<file path="config.mk">
export PLATFORM = asap7
export DESIGN_NAME = slide_calc
export DESIGN_NICKNAME = d
export VERILOG_FILES = /design/src/rtl/slide_calc_pkg.sv /design/src/rtl/slide_calc_key_debounce.sv /design/src/rtl/slide_calc.sv
export SDC_FILE = /design/constraint.sdc
export NUM_CORES = 1
export LEC_CHECK = 0
export BUFFER_PORTS_ARGS = -buffer_cell BUFx3_ASAP7_75t_R
export CAP_MARGIN = 20
export CORE_MARGIN = 1
export CORE_UTILIZATION = 35
export CORNER = BC
export DETAILED_ROUTE_END_ITERATION = 10
export GPL_ROUTABILITY_DRIVEN = 0
export MAX_ROUTING_LAYER = M5
export PLACE_DENSITY = 0.52
export SETUP_SLACK_MARGIN = 2.0
export SYNTH_ARGS = -nofsm -noshare
export SYNTH_HDL_FRONTEND = slang
export SYNTH_SLANG_ARGS = --single-unit
</file>
<file path="constraint.sdc">
# times in ps, capacitances in fF
create_clock -name MAX10_CLK1_50 -period 339 [get_ports MAX10_CLK1_50]
set_input_delay 16.95 -clock MAX10_CLK1_50 [delete_from_list [all_inputs] [get_ports MAX10_CLK1_50]]
set_output_delay 16.95 -clock MAX10_CLK1_50 [all_outputs]
set_load 3 [all_outputs]
</file>
<file path="src/rtl/slide_calc_pkg.sv">
// Shared constants for slide_calc: active-low seven-segment glyphs and the FSM state type.
package slide_calc_pkg;

    localparam logic [7:0] BLANK  = 8'hFF;
    localparam logic [7:0] MINUS  = 8'hBF;
    localparam logic [7:0] CHAR_A = 8'h88;
    localparam logic [7:0] CHAR_S = 8'h92;
    localparam logic [7:0] CHAR_O = 8'hC0;

    localparam logic [7:0] SEG_0 = 8'hC0;
    localparam logic [7:0] SEG_1 = 8'hF9;
    localparam logic [7:0] SEG_2 = 8'hA4;
    localparam logic [7:0] SEG_3 = 8'hB0;
    localparam logic [7:0] SEG_4 = 8'h99;
    localparam logic [7:0] SEG_5 = 8'h92;
    localparam logic [7:0] SEG_6 = 8'h82;
    localparam logic [7:0] SEG_7 = 8'hF8;
    localparam logic [7:0] SEG_8 = 8'h80;
    localparam logic [7:0] SEG_9 = 8'h90;

    typedef enum logic [1:0] {IDLE, CALC, CONVERT} state_t;

    function automatic logic [7:0] seg_digit(input logic [3:0] d);
        case (d)
            4'd0:    seg_digit = SEG_0;
            4'd1:    seg_digit = SEG_1;
            4'd2:    seg_digit = SEG_2;
            4'd3:    seg_digit = SEG_3;
            4'd4:    seg_digit = SEG_4;
            4'd5:    seg_digit = SEG_5;
            4'd6:    seg_digit = SEG_6;
            4'd7:    seg_digit = SEG_7;
            4'd8:    seg_digit = SEG_8;
            4'd9:    seg_digit = SEG_9;
            default: seg_digit = BLANK;
        endcase
    endfunction

endpackage

</file>
<file path="src/rtl/slide_calc_key_debounce.sv">
// Push-button conditioner: 2-FF synchroniser, symmetric stability counter and a
// one-cycle pulse when a press (high-to-low) is accepted.
module key_debounce #(
    parameter int unsigned DEBOUNCE_CYCLES = 500000
) (
    input  logic i_clk,
    input  logic i_rst,
    input  logic i_key_n,
    output logic o_press
);

    localparam int unsigned CNT_W = $clog2(DEBOUNCE_CYCLES + 1);
    localparam logic [CNT_W-1:0] CNT_MAX = CNT_W'(DEBOUNCE_CYCLES - 1);

    logic [1:0]       r_sync;
    logic             r_stable;
    logic [CNT_W-1:0] r_cnt;
    logic             r_press;

    // The counter runs only while the synchronised level differs from the accepted
    // level, so both press and release must hold for DEBOUNCE_CYCLES cycles.
    always_ff @(posedge i_clk) begin
        if (i_rst) begin
            r_sync   <= 2'b11;
            r_stable <= 1'b1;
            r_cnt    <= '0;
            r_press  <= 1'b0;
        end else begin
            r_sync  <= {r_sync[0], i_key_n};
            r_press <= 1'b0;
            if (r_sync[1] == r_stable) begin
                r_cnt <= '0;
            end else if (r_cnt == CNT_MAX) begin
                r_stable <= r_sync[1];
                r_cnt    <= '0;
                r_press  <= ~r_sync[1];
            end else begin
                r_cnt <= r_cnt + CNT_W'(1);
            end
        end
    end

    assign o_press = r_press;

endmodule

</file>
<file path="src/rtl/slide_calc.sv">
// Switch-operand adder/subtractor with debounced keys, sequential double-dabble and
// sign/tens/ones/op/overflow shown on the DE10-Lite seven-segment displays.
module slide_calc
    import slide_calc_pkg::*;
#(
    parameter int unsigned WIDTH           = 4,
    parameter int unsigned DEBOUNCE_CYCLES = 500000
) (
    input  logic       MAX10_CLK1_50,
    input  logic       RESET,
    input  logic [9:0] SW,
    input  logic [1:0] KEY,
    input  logic       MODE,
    output logic [7:0] HEX5,
    output logic [7:0] HEX4,
    output logic [7:0] HEX3,
    output logic [7:0] HEX2,
    output logic [7:0] HEX1,
    output logic [7:0] HEX0,
    output logic [9:0] LEDR
);

    localparam int unsigned CNT_W = $clog2(WIDTH + 2);
    localparam logic [CNT_W-1:0] LAST = CNT_W'(WIDTH + 1);

    logic w_press1, w_press0, w_press_any;

    key_debounce #(.DEBOUNCE_CYCLES(DEBOUNCE_CYCLES)) u_key1 (
        .i_clk   (MAX10_CLK1_50),
        .i_rst   (RESET),
        .i_key_n (KEY[1]),
        .o_press (w_press1)
    );

    key_debounce #(.DEBOUNCE_CYCLES(DEBOUNCE_CYCLES)) u_key0 (
        .i_clk   (MAX10_CLK1_50),
        .i_rst   (RESET),
        .i_key_n (KEY[0]),
        .o_press (w_press0)
    );

    assign w_press_any = w_press1 | w_press0;

    if (2 * WIDTH < 10) begin : g_sw_unused
        logic w_unused_sw;
        assign w_unused_sw = ^SW[9:2*WIDTH];
    end

    state_t           r_state, w_state_d;
    logic             w_done;
    logic [WIDTH-1:0] r_x, r_y;
    logic             r_op, r_pending;
    logic             r_neg, r_calc_ovf, r_calc_op;
    logic [WIDTH+1:0] r_bin;
    logic [3:0]       r_tens, r_ones;
    logic [CNT_W-1:0] r_cnt;
    logic             r_d_neg, r_d_sub, r_d_ovf;
    logic [3:0]       r_d_tens, r_d_ones;

    logic [WIDTH+1:0] w_x_ext, w_y_ext, w_res, w_mag;
    logic             w_ovf;
    logic [3:0]       w_tens_adj, w_ones_adj;
    logic [WIDTH+9:0] w_dd;

    assign w_x_ext = MODE ? {{2{r_x[WIDTH-1]}}, r_x} : {2'b00, r_x};
    assign w_y_ext = MODE ? {{2{r_y[WIDTH-1]}}, r_y} : {2'b00, r_y};
    assign w_res   = r_op ? (w_x_ext - w_y_ext) : (w_x_ext + w_y_ext);
    assign w_mag   = w_res[WIDTH+1] ? -w_res : w_res;
    // Signed: the top three bits must agree; unsigned: anything at or above bit WIDTH.
    assign w_ovf   = MODE ? ~((&w_res[WIDTH+1:WIDTH-1]) | ~(|w_res[WIDTH+1:WIDTH-1]))
                          : (|w_res[WIDTH+1:WIDTH]);

    assign w_ones_adj = (r_ones >= 4'd5) ? r_ones + 4'd3 : r_ones;
    assign w_tens_adj = (r_tens >= 4'd5) ? r_tens + 4'd3 : r_tens;
    assign w_dd       = {w_tens_adj, w_ones_adj, r_bin} << 1;

    always_ff @(posedge MAX10_CLK1_50) begin
        if (RESET) r_state <= IDLE;
        else       r_state <= w_state_d;
    end

    always_comb begin
        w_state_d = r_state;
        w_done    = 1'b0;
        case (r_state)
            IDLE:    if (r_pending || w_press_any) w_state_d = CALC;
            CALC:    w_state_d = CONVERT;
            CONVERT: begin
                if (r_cnt == LAST) begin
                    w_done    = 1'b1;
                    w_state_d = IDLE;
                end
            end
            default: w_state_d = IDLE;
        endcase
    end

    always_ff @(posedge MAX10_CLK1_50) begin
        if (RESET) begin
            r_x        <= '0;
            r_y        <= '0;
            r_op       <= 1'b0;
            r_pending  <= 1'b0;
            r_neg      <= 1'b0;
            r_calc_ovf <= 1'b0;
            r_calc_op  <= 1'b0;
            r_bin      <= '0;
            r_tens     <= '0;
            r_ones     <= '0;
            r_cnt      <= '0;
            r_d_neg    <= 1'b0;
            r_d_sub    <= 1'b0;
            r_d_ovf    <= 1'b0;
            r_d_tens   <= '0;
            r_d_ones   <= '0;
        end else begin
            if (w_press1) begin
                r_x <= SW[2*WIDTH-1:WIDTH];
                r_y <= SW[WIDTH-1:0];
            end
            if (w_press0) r_op <= ~r_op;
            // IDLE consumes any request directly; while busy, requests collapse into one.
            if (r_state == IDLE)  r_pending <= 1'b0;
            else if (w_press_any) r_pending <= 1'b1;

            if (r_state == CALC) begin
                r_neg      <= w_res[WIDTH+1];
                r_bin      <= w_mag;
                r_tens     <= '0;
                r_ones     <= '0;
                r_cnt      <= '0;
                r_calc_ovf <= w_ovf;
                r_calc_op  <= r_op;
            end else if (r_state == CONVERT) begin
                r_bin  <= w_dd[WIDTH+1:0];
                r_ones <= w_dd[WIDTH+5:WIDTH+2];
                r_tens <= w_dd[WIDTH+9:WIDTH+6];
                r_cnt  <= r_cnt + CNT_W'(1);
                if (w_done) begin
                    r_d_neg  <= r_neg;
                    r_d_tens <= w_dd[WIDTH+9:WIDTH+6];
                    r_d_ones <= w_dd[WIDTH+5:WIDTH+2];
                    r_d_sub  <= r_calc_op;
                    r_d_ovf  <= r_calc_ovf;
                end
            end
        end
    end

    assign HEX5 = r_d_neg ? MINUS : BLANK;
    assign HEX4 = (r_d_tens == 4'd0) ? BLANK : seg_digit(r_d_tens);
    assign HEX3 = seg_digit(r_d_ones);
    assign HEX2 = BLANK;
    assign HEX1 = r_d_sub ? CHAR_S : CHAR_A;
    assign HEX0 = r_d_ovf ? CHAR_O : BLANK;
    assign LEDR = {(r_state != IDLE), 7'b0, r_op, r_d_ovf};

endmodule
</file>
==> metrics.yaml, run 1 <==
crit_type: "flip-flop to flip-flop"
wire_per_inst_um: 1.62
max_freq_mhz: 3350
rsz0062_at_grt: "false"
p_seq_share_pct: 60.3
synth_cells: 578
path_clk_slew_ps: 21
fp.dieH_um: 16.6
num_rows: 53
synth_comb_area_leader: "simple AND/OR/NAND/NOR gates"
dp.cells: 695
firstDrtPassIters: 4
cp-start-kind: "flip-flop"
maxSlewHeadroom_pct: 67.1
dp_hpwl_um: 876
numCtsBuffers: 9
p_comb_share_pct: 3.8
grt_max_degree: 24
post-route-period-util_pct: 88.2
slew_violations: 0
die_x_um: 16.6
grt_pass1_wl_mm: 2.00
synth_compound_area_share_pct: 15.2
synth_xor_area_share_pct: 5.39
clk_latency_ps: 51
final.setup.tns_ps: 0
cp-end-kind: "flip-flop"
slowest_stage: "DFFHQNx1"
critPathArrivalTime_ps: 342
gr-usage-all-layers_pct: 7.00
cts.sinks: 103
num_vias: 4617
start_util_pct: 35.8
ys_seq_area_share_pct: 40.2
post_route_cells_drive_above_1_share_pct: 35.1
pwr_density_cell_mw_per_mm2: 9260
n_antenna_cell: 0
routed_wl_mm: 1.19
synthTopCellsByArea: "DFFHQNx1 40%, NAND2x1 8.0%, BUFx2 5.5%"
root_buffer: "BUFx4"
run_status: "complete, no violations"
synth_warnings: 1
synthSimpleGateAreaFrac_pct: 28.7
yosysTopAreaCell: "DFFHQNx1"
swShare_pct: 22.4
htreeDepth: 3
drt_iter0_drc: 100
fin_skew_ps: 4.45
grt_pass1_vias: 4398
ant_nets: 0
finalPower_uw: 756
critPathMaxFanout: 5
period_minus_slack_ps: 299
p_sw_uw: 170
clkPwrFrac_pct: 35.8
io_pins: 73
drcViolationCount: 0
synth_top_area_share_pct: 40.2
setup_viol: 0
vias_per_cell: 6.30
cp.required_ps: 382
nNetsFinal: 641
worst_path_largest_cell_delay_ps: 53
syn-cell-area_um2: 74.7
final_cells: 733
drv_cap: 0
hold_path_class: "input port to flip-flop"
hold_slack_ps: 3.33
ys_types: 45
synthAdderAreaFrac_pct: 1.17
cellLeakagePower_uw: 0.0552
core_region_area_um2: 209
multi_input_area_um2: 37.7
peakVddDrop_v: 0.00285
ff_latch_area_um2: 30.0
areaGrowthSynthToFinish_pct: 9.27
n_fill_cell: 1024
ys_ff_latch: 103
cp_cell_sequence: "NAND2x1, XNOR2x2, FAx1, MAJx2, MAJx2, FAx1, OR2x2, XNOR2x2, OA211x2, INVx1, OA211x2"
cts_setup_buffers: 0
hold_violations: 0
io_buffers: 39
clock_path_buffers: 2
worst_pin_slew_ps: 105
syn_avg_cell_area_um2: 0.129
fp.dieArea_um2: 276
internal-power_uw: 586
gr-total-overflow: 0
tritoncts: "done"
-- cell usage in the layout, fill, tap and decap left out, drive strengths merged, types with 3 or more instances in the layout --
master  count
XOR2        9
OA21       11
AND4        6
OA211      31
AO221       4
AND2       29
AO21       28
OR5         3
OR4         8
DFFHQN    103
NOR2       13
AND3       44
NAND2      68
AND5        5
BUF        79
AOI211      3
INV        48
OR3        36
OAI21       9
TIELO      11
XNOR2      16
AOI21       6
FA          3
TIEHI      20
OR2        21
-- kinds of logic after synthesis --
kind of cell             after synthesis
adder cells (fa/ha/maj)                5
AND/OR/NAND/NOR                      236
XOR/XNOR                              25
other                                  2
buffers and inverters                107
flip-flops                           103
AO/OA/AOI/OAI                        100
-- power by group through the flow --
stage          Clock [uW]  Sequential [uW]  Combinational, uW
3_3_place_gp            0              475               22.8
5_1_grt               289              456               30.5
6_report              271              456               28.8
4_1_cts               277              456               28.8
2_1_floorplan           0              475               25.2
3_5_place_dp            0              475               22.9
-- layer usage --
metal  up-vias  global-route usage [%]  wire (um)
M1        1966                       -          -
M2        2445                    13.5        565
M3         161                    9.53        525
M4          45                    1.27         54
M5           0                    2.23         44
M6           0                       -          0
M7           -                       -          0
-- what timing repair did --
| action | in CTS | in global routing |
|---|---|---|
| resized for setup | 0 | 0 |
| hold buffers | 23 | 0 |
| endpoints found under the hold margin | 18 | 0 |
| endpoints found under the setup margin | 0 | 0 |
-- layout make-up --
| cell class | instances | share of cell area, % |
|---|---|---|
| multi-input combinational | 366 | 46.2 |
| clock buffer | 13 | 1.98 |
| tap | 106 | 3.79 |
| inverter | 46 | 2.70 |
| sequential | 103 | 36.8 |
| clock inverter | 2 | 0.179 |
| timing repair buffer | 66 | 6.66 |
| tie | 31 | 1.66 |
-- stage by stage --
step | cell area, um2 | setup slack [ps] | util [%]
floorplan | 75.9 | 33.9 | -
global placement | 78.2 | 35.5 | 37.5
detailed placement | 78.2 | 32.8 | 37.5
CTS | 81.6 | 37.6 | 39.1
global route | 81.6 | 28.5 | 39.1
finish | 81.6 | 40.2 | 39.1
-- critical path, delay by kind of cell, from the launching register on --
kind	cells	cell delay, ps
adder cells (fa/ha/maj)	4	101
AO/OA/AOI/OAI	2	40
buffers and inverters	1	6
flip-flops	1	53
AND/OR/NAND/NOR	2	42
XOR/XNOR	2	49
-- sequential cells by signal, summed over array words and instances, names as in the netlist, 2 cells and up, named ones only --
register / flops
u_key1.r_sync: 2
HEX3: 7
u_key0.r_cnt: 19
r_bin: 6
u_key0.r_sync: 2
r_y: 4
r_state: 2
r_d_ones: 4
r_tens: 4
r_d_tens: 4
r_cnt: 3
u_key1.r_cnt: 19
r_ones: 4
r_x: 4
-- path summary, 6_finish.rpt --
check / startpoint / to / slack (ps) / cells past startpoint
min reg2reg: u_key0.r_sync[0] / u_key0.r_sync[1] / 31 / 1
max reg2reg: r_op / r_bin[1] / 40 / 11
max: r_op / r_bin[1] / 40 / 11
min: KEY[1] / u_key1.r_sync[0] / 3 / 4
-- synth_stat cells, drive strengths merged --
| cell type | n |
|---|---|
| INV | 46 |
| AND5 | 5 |
| TIELO | 1 |
| OR3 | 36 |
| NOR3 | 1 |
| BUF | 61 |
| AO211 | 1 |
| AO22 | 2 |
| OR4 | 8 |
| AND2 | 29 |
| AND4 | 6 |
| OAI22 | 2 |
| XNOR2 | 16 |
| MAJ | 2 |
| OA22 | 2 |
| AO21 | 28 |
| AO221 | 4 |
| OA211 | 31 |
| OA21 | 11 |
| TIEHI | 1 |
| OA31 | 1 |
| DFFHQN | 103 |
| NOR2 | 13 |
| OR2 | 21 |
| XOR2 | 9 |
| OR5 | 3 |
| OAI21 | 9 |
| NAND2 | 68 |
| AOI21 | 6 |
| NAND3 | 2 |
| FA | 3 |
| AND3 | 44 |
| AOI211 | 3 |
No activity file was read; power rests on OpenSTA's default activity.
==> inputs of run 2 (changes only) <==
- RECOVER_POWER: not set -> 50
==> run 2 against run 1 <==
  * Die area stayed put
  * Register-to-register slack hardly changed
  * Worst setup slack worse by 0.16 ps
  * Global-route usage stayed put
  * Clock power hardly changed
  * Sequential share of layout area is 0.20 points higher
  * Combinational power hardly changed
  * Largest cell class unchanged
  * Count of clock-buffer cells in the layout stayed put
  * Final area is 0.54% lower
  * Flip-flop and latch count stayed put
  * First-iteration DRC count is 20% lower
  * Via count is 0.24% lower
==> metrics.yaml, run 2 (synthesis gave the netlist of run 1 again) <==
peakVddDrop_v: 0.00286  # about the same
swShare_pct: 22.4  # about the same
post_route_cells_drive_above_1_share_pct: 34.8  # -0.32 points
numCtsBuffers: 9  # unchanged
critPathMaxFanout: 5  # unchanged
p_sw_uw: 170  # about the same
ant_nets: 0  # unchanged
period_minus_slack_ps: 299  # +0.162 ps
fin_area_um2: 81.2  # -0.54%
slew_violations: 0  # unchanged
routed_wl_mm: 1.19  # about the same
hold_slack_ps: 3.29  # -0.0434 ps
max_freq_mhz: 3340  # about the same
timing.rr.start: "r_op"
placed_cell_area_um2: 78.2  # unchanged
n_fill_cell: 1035  # +1.1%
dp.cells: 695  # unchanged
worst-r2r-cell-count: 11  # unchanged
final.setup.tns_ps: 0  # unchanged
rrSetupSlack_ps: 40  # about the same
p_seq_share_pct: 60.3  # about the same
io_pins: 73  # unchanged
grt_pass1_vias: 4398  # unchanged
maxSlewHeadroom_pct: 67.1  # about the same
gr-total-overflow: 0  # unchanged
highest_layer: "M5"
num_rows: 53  # unchanged
grt_pass1_wl_mm: 2.00  # unchanged
n_antenna_cell: 0  # unchanged
fp.dieH_um: 16.6  # unchanged
crit_path_end: "r_bin[1]"
clkPwrFrac_pct: 35.9  # about the same
drcViolationCount: 0  # unchanged
layout_commonest_cell: "DFFHQNx1"
m3WireLength_um: 523  # -0.38%
root_buffer: "BUFx4"
drt_iter0_drc: 80  # -20%
die_x_um: 16.6  # unchanged
dp_hpwl_um: 876  # unchanged
ctsResizeCount: 0  # unchanged
clock_path_buffers: 2  # unchanged
internal-power_uw: 586  # about the same
cp-end-kind: "flip-flop"
cellLeakagePower_uw: 0.0540  # -2.3%
wl_m2_um: 570  # +0.88%
cp.required_ps: 382  # about the same
cts_setup_buffers: 0  # unchanged
crit_start: "r_op"
run_status: "complete, no violations"
cp-start-kind: "flip-flop"
drv_cap: 0  # unchanged
final_cell_mix: "103 x DFFHQNx1, 68 x NAND2x1, 52 x BUFx2, 43 x AND3x1, 38 x INVx1"
critPathArrivalTime_ps: 342  # about the same
path_clk_slew_ps: 21  # about the same
fin_skew_ps: 4.48  # +0.0271 ps
grt_max_degree: 24  # unchanged
num_vias: 4606  # -0.24%
nNetsFinal: 641  # unchanged
pwr_density_cell_mw_per_mm2: 9310  # +0.53%
vias_per_cell: 6.28  # -0.24%
start_util_pct: 35.8  # unchanged
firstDrtPassIters: 4  # unchanged
io_buffers: 39  # unchanged
wire_per_inst_um: 1.62  # about the same
final_cells: 733  # unchanged
clk_latency_ps: 51  # about the same
hold_violations: 0  # unchanged
rsz0062_at_grt: "false"
wl_m4_um: 53  # -1.9%
p_comb_share_pct: 3.8  # about the same
fin_util_pct: 38.9  # -0.21 points
post-route-period-util_pct: 88.2  # about the same
cts.sinks: 103  # unchanged
tritoncts: "done"
crit_type: "flip-flop to flip-flop"
setup_viol: 0  # unchanged
gr-usage-all-layers_pct: 7.00  # unchanged
fp.dieArea_um2: 276  # unchanged
htreeDepth: 3  # unchanged
reg2reg_to: "r_bin[1]"
worst_pin_slew_ps: 105  # -0.105 ps
core_region_area_um2: 209  # unchanged
areaGrowthSynthToFinish_pct: 8.69
hold_path_class: "input port to flip-flop"
[run 2: final cells by class]
class	instances	area (um2)	area share, %
multi-input cells	366	37.7	46.5
well taps	106	3.09	3.81
clock inverters	2	0.146	0.180
tie cells	31	1.36	1.67
repair buffers	66	5.04	6.22
flip-flops and latches	103	30.0	37.0
clock buffers	13	1.62	1.99
inverters	46	2.17	2.68
[run 2: worst min path at each step]
stage                          start                to  slack [ps]  depth (start not counted)
floorplan                     KEY[0]  u_key0.r_sync[0]          22                          1
global placement    u_key0.r_sync[0]  u_key0.r_sync[1]          31                          1
detailed placement  u_key0.r_sync[0]  u_key0.r_sync[1]          31                          1
CTS                           KEY[1]  u_key1.r_sync[0]           1                          4
global route                  KEY[1]  u_key1.r_sync[0]        0.01                          4
finish                        KEY[1]  u_key1.r_sync[0]           3                          4
[run 2: timing repair]
action	CTS	global route
endpoints found under the hold margin	18	0
hold buffers	23	0
endpoints found under the setup margin	0	0
[run 2: metal layers]
layer  GRT usage, %  vias up
M6                -        0
M4             1.27       45
M7                -        -
M5             2.23        0
M3             9.53      151
M1                -     1966
M2             13.5     2444
[run 2: per-stage QoR]
step           setup WS [ps]  total power (uW)
4_1_cts                 37.6               762
3_5_place_dp            32.8               498
5_1_grt                 28.4               775
3_3_place_gp            35.5               498
6_report                40.0               756
2_1_floorplan           33.9               500
[run 2: worst max-delay path, stage by stage, from the launching register on]
cell and delay (ps):
DFFHQNx1 53, NAND2x1 18, XNOR2x2 25, FAx1 24, MAJx2 29, MAJx2 21
FAx1 28, OR2x2 24, XNOR2x2 24, OA211x2 21, INVx1 6, OA211x2 19
[run 2: power groups by stage]
stage          Combinational, uW  Sequential [uW]  Clock (uW)
2_1_floorplan               25.2              475           0
3_3_place_gp                22.8              475           0
3_5_place_dp                22.9              475           0
4_1_cts                     28.8              456         277
5_1_grt                     30.2              456         289
6_report                    28.6              456         271
==> inputs of run 3 (changes only) <==
- SYNTH_HIERARCHICAL: not set -> 1
- SYNTH_MINIMUM_KEEP_SIZE: not set -> 0
==> run 3 against run 2 <==
  * Non-clock buffer count increased by 6
  * Critical path depth increased by 2
  * Synthesized cell count down 0.35%
  * Via count fell by 0.41%
  * Final cell count increased by 0.95%
  * First-iteration DRC count grew 71%
  * Wire length decreased by 2.4%
  * Die area rose by 1.5%
  * Synthesized area is 1.8% higher
  * Combinational power is essentially flat
  * Maximum frequency is 0.46% lower
  * Sequential power about the same
  * Largest power group unchanged
==> metrics.yaml, run 3 <==
ys_ff_latch: 103  # unchanged
synthArstFlopShare_pct: 0  # unchanged
drt_iter0_drc: 137  # +71%
htreeDepth: 3  # unchanged
synth_warnings: 34  # +33
grt_pass1_wl_mm: 1.94  # -2.9%
wire_per_inst_um: 1.57  # -3.3%
clock_path_buffers: 2  # unchanged
timing.rr.start: "r_y[0]"
routed_wl_mm: 1.16  # -2.4%
root_buffer: "BUFx4"
tritoncts: "done"
areaGrowthSynthToFinish_pct: 9.04
fp.dieH_um: 16.7  # +0.76%
slew_violations: 0  # unchanged
num_vias: 4587  # -0.41%
numCtsBuffers: 9  # unchanged
n_antenna_cell: 0  # unchanged
yosysTopAreaCell: "DFFHQNx1"
crit_start: "r_y[0]"
ctsResizeCount: 0  # unchanged
clk_latency_ps: 49  # about the same
io_buffers: 39  # unchanged
layout_commonest_cell: "DFFHQNx1"
synth_top_area_share_pct: 39.5  # -0.69 points
nNetsFinal: 645  # +0.62%
pwr_density_cell_mw_per_mm2: 9940  # +6.7%
synth_cells: 576  # -0.35%
critPathArrivalTime_ps: 341  # about the same
cp.required_ps: 380  # -2 ps
peakVddDrop_v: 0.00242  # -15%
die_x_um: 16.7  # +0.76%
grt_max_degree: 26  # +8.3%
setup_viol: 0  # unchanged
rrSetupSlack_ps: 39  # about the same
ys_types: 46  # +2.2%
finalPower_uw: 823  # +8.9%
worst-r2r-cell-count: 13  # +2
synthTopCellsByCount: "103 x DFFHQNx1, 61 x NAND2x1, 53 x BUFx2, 49 x INVx1, 34 x AND3x1"
synth-main-ff-cell: "DFFHQNx1"
worst_pin_slew_ps: 99.6  # -5.66 ps
start_util_pct: 35.5  # -0.31 points
maxSlewHeadroom_pct: 68.9  # +1.8 points
cts_hold_buffers: 24  # +4.3%
post-route-period-util_pct: 88.6  # +0.40 points
post_route_cells_drive_above_1_share_pct: 35.8  # +0.99 points
n_fill_cell: 1073  # +3.7%
ys_seq_area_share_pct: 39.5  # -0.69 points
syn_avg_cell_area_um2: 0.132  # +2.1%
crit_type: "flip-flop to flip-flop"
cp-end-kind: "flip-flop"
fin_skew_ps: 3.45  # -1.03 ps
run_status: "complete, no violations"
firstDrtPassIters: 4  # unchanged
io_pins: 73  # unchanged
dp_hpwl_um: 860  # -1.8%
synthTopCellsByArea: "DFFHQNx1 40%, NAND2x1 7.0%, BUFx2 5.1%"
hold_violations: 0  # unchanged
fin_util_pct: 38.7  # -0.21 points
cts_setup_buffers: 0  # unchanged
fp.dieArea_um2: 280  # +1.5%
vias_per_cell: 6.20  # -1.4%
period_minus_slack_ps: 300  # +1.37 ps
gr-usage-all-layers_pct: 6.68  # -0.32 points
hold_path_class: "input port to flip-flop"
path_clk_slew_ps: 23  # about the same
ant_nets: 0  # unchanged
critPathMaxFanout: 4  # -1
drcViolationCount: 0  # unchanged
grt_pass1_vias: 4469  # +1.6%
min_from: "SW[5]"
num_rows: 54  # +1.9%
whs_path_depth: 4  # unchanged
cts.sinks: 103  # unchanged
final.setup.tns_ps: 0  # unchanged
cp-start-kind: "flip-flop"
yosysMostFrequentCell: "DFFHQNx1"
core_region_area_um2: 214  # +2.6%
rsz0062_at_grt: "false"
drv_cap: 0  # unchanged
cellLeakagePower_uw: 0.0558  # +3.3%
gr-total-overflow: 0  # unchanged
syn-cell-area_um2: 76.0  # +1.8%
max_freq_mhz: 3330  # -0.46%
final_cell_mix: "103 x DFFHQNx1, 61 x NAND2x1, 57 x BUFx2, 50 x INVx1, 34 x AND3x1"
-- run 3: kinds of logic (layout without fill, tap and decap cells) --
group                      Yosys count  in the layout  synth area share (%)
AOI/OAI and AO/OA                  102            102                  15.3
xor gates and xnor gates            29             29                  6.16
adders and majority gates            4              4                 0.979
buffers and inverters              116            143                  10.1
DFF                                103            103                  39.5
other                                2             31                 0.115
and+or+nand+nor                    220            220                  27.8
-- run 3: critical path: stages, from the launching register on --
cell,delay [ps]
DFFHQNx1,41
INVx1,10
AND2x2,15
XNOR2x2,27
FAx1,17
INVx1,18
AO21x1,22
OAI21x1,7
MAJx2,20
FAx1,16
OA211x2,38
AO21x1,19
XOR2x2,24
AO22x1,16
-- run 3: final cells by class --
cell class                 count  area, um2  area share (%)
clock buffer                  15       2.29            2.76
tap                          108       3.15            3.80
inverter                      55       2.57            3.10
sequential                   103       30.0            36.2
tie                           31       1.36            1.64
clock inverter                 1      0.117           0.141
timing repair buffer          72       5.47            6.60
multi-input combinational    355       37.9            45.7
-- run 3: through the flow --
stage,instances,hold WS (ps),setup WS [ps],cell area (um2)
5_1_grt,740,4.97,29.8,82.9
3_5_place_dp,700,30.6,38.4,79.5
2_1_floorplan,605,17.9,13.5,77.3
6_report,740,7.92,38.6,82.9
4_1_cts,740,5.65,38.8,83.7
3_3_place_gp,700,30.7,40.7,79.5
-- run 3: power breakdown --
part	leakage, uW	internal, uW	switching (uW)	total [uW]
Combinational	0.0370	10.6	17.6	28.3
Clock	0.00210	179	160	339
Sequential	0.0167	455	1.03	456
Total	0.0558	645	178	823
-- run 3: path summary, 6_finish.rpt --
kind / end
hold reg to reg: u_key1/r_sync[1]
setup reg to reg: r_bin[3]
setup / recovery: r_bin[3]
hold / removal: r_x[1]
-- run 3: layer usage --
layer / track usage (%) / vias to the layer above / routed length (um)
M1: - / 1956 / -
M2: 11.7 / 2426 / 518
M3: 10.1 / 154 / 547
M4: 1.38 / 51 / 56
M5: 1.87 / 0 / 40
M6: - / 0 / 0
M7: - / - / 0
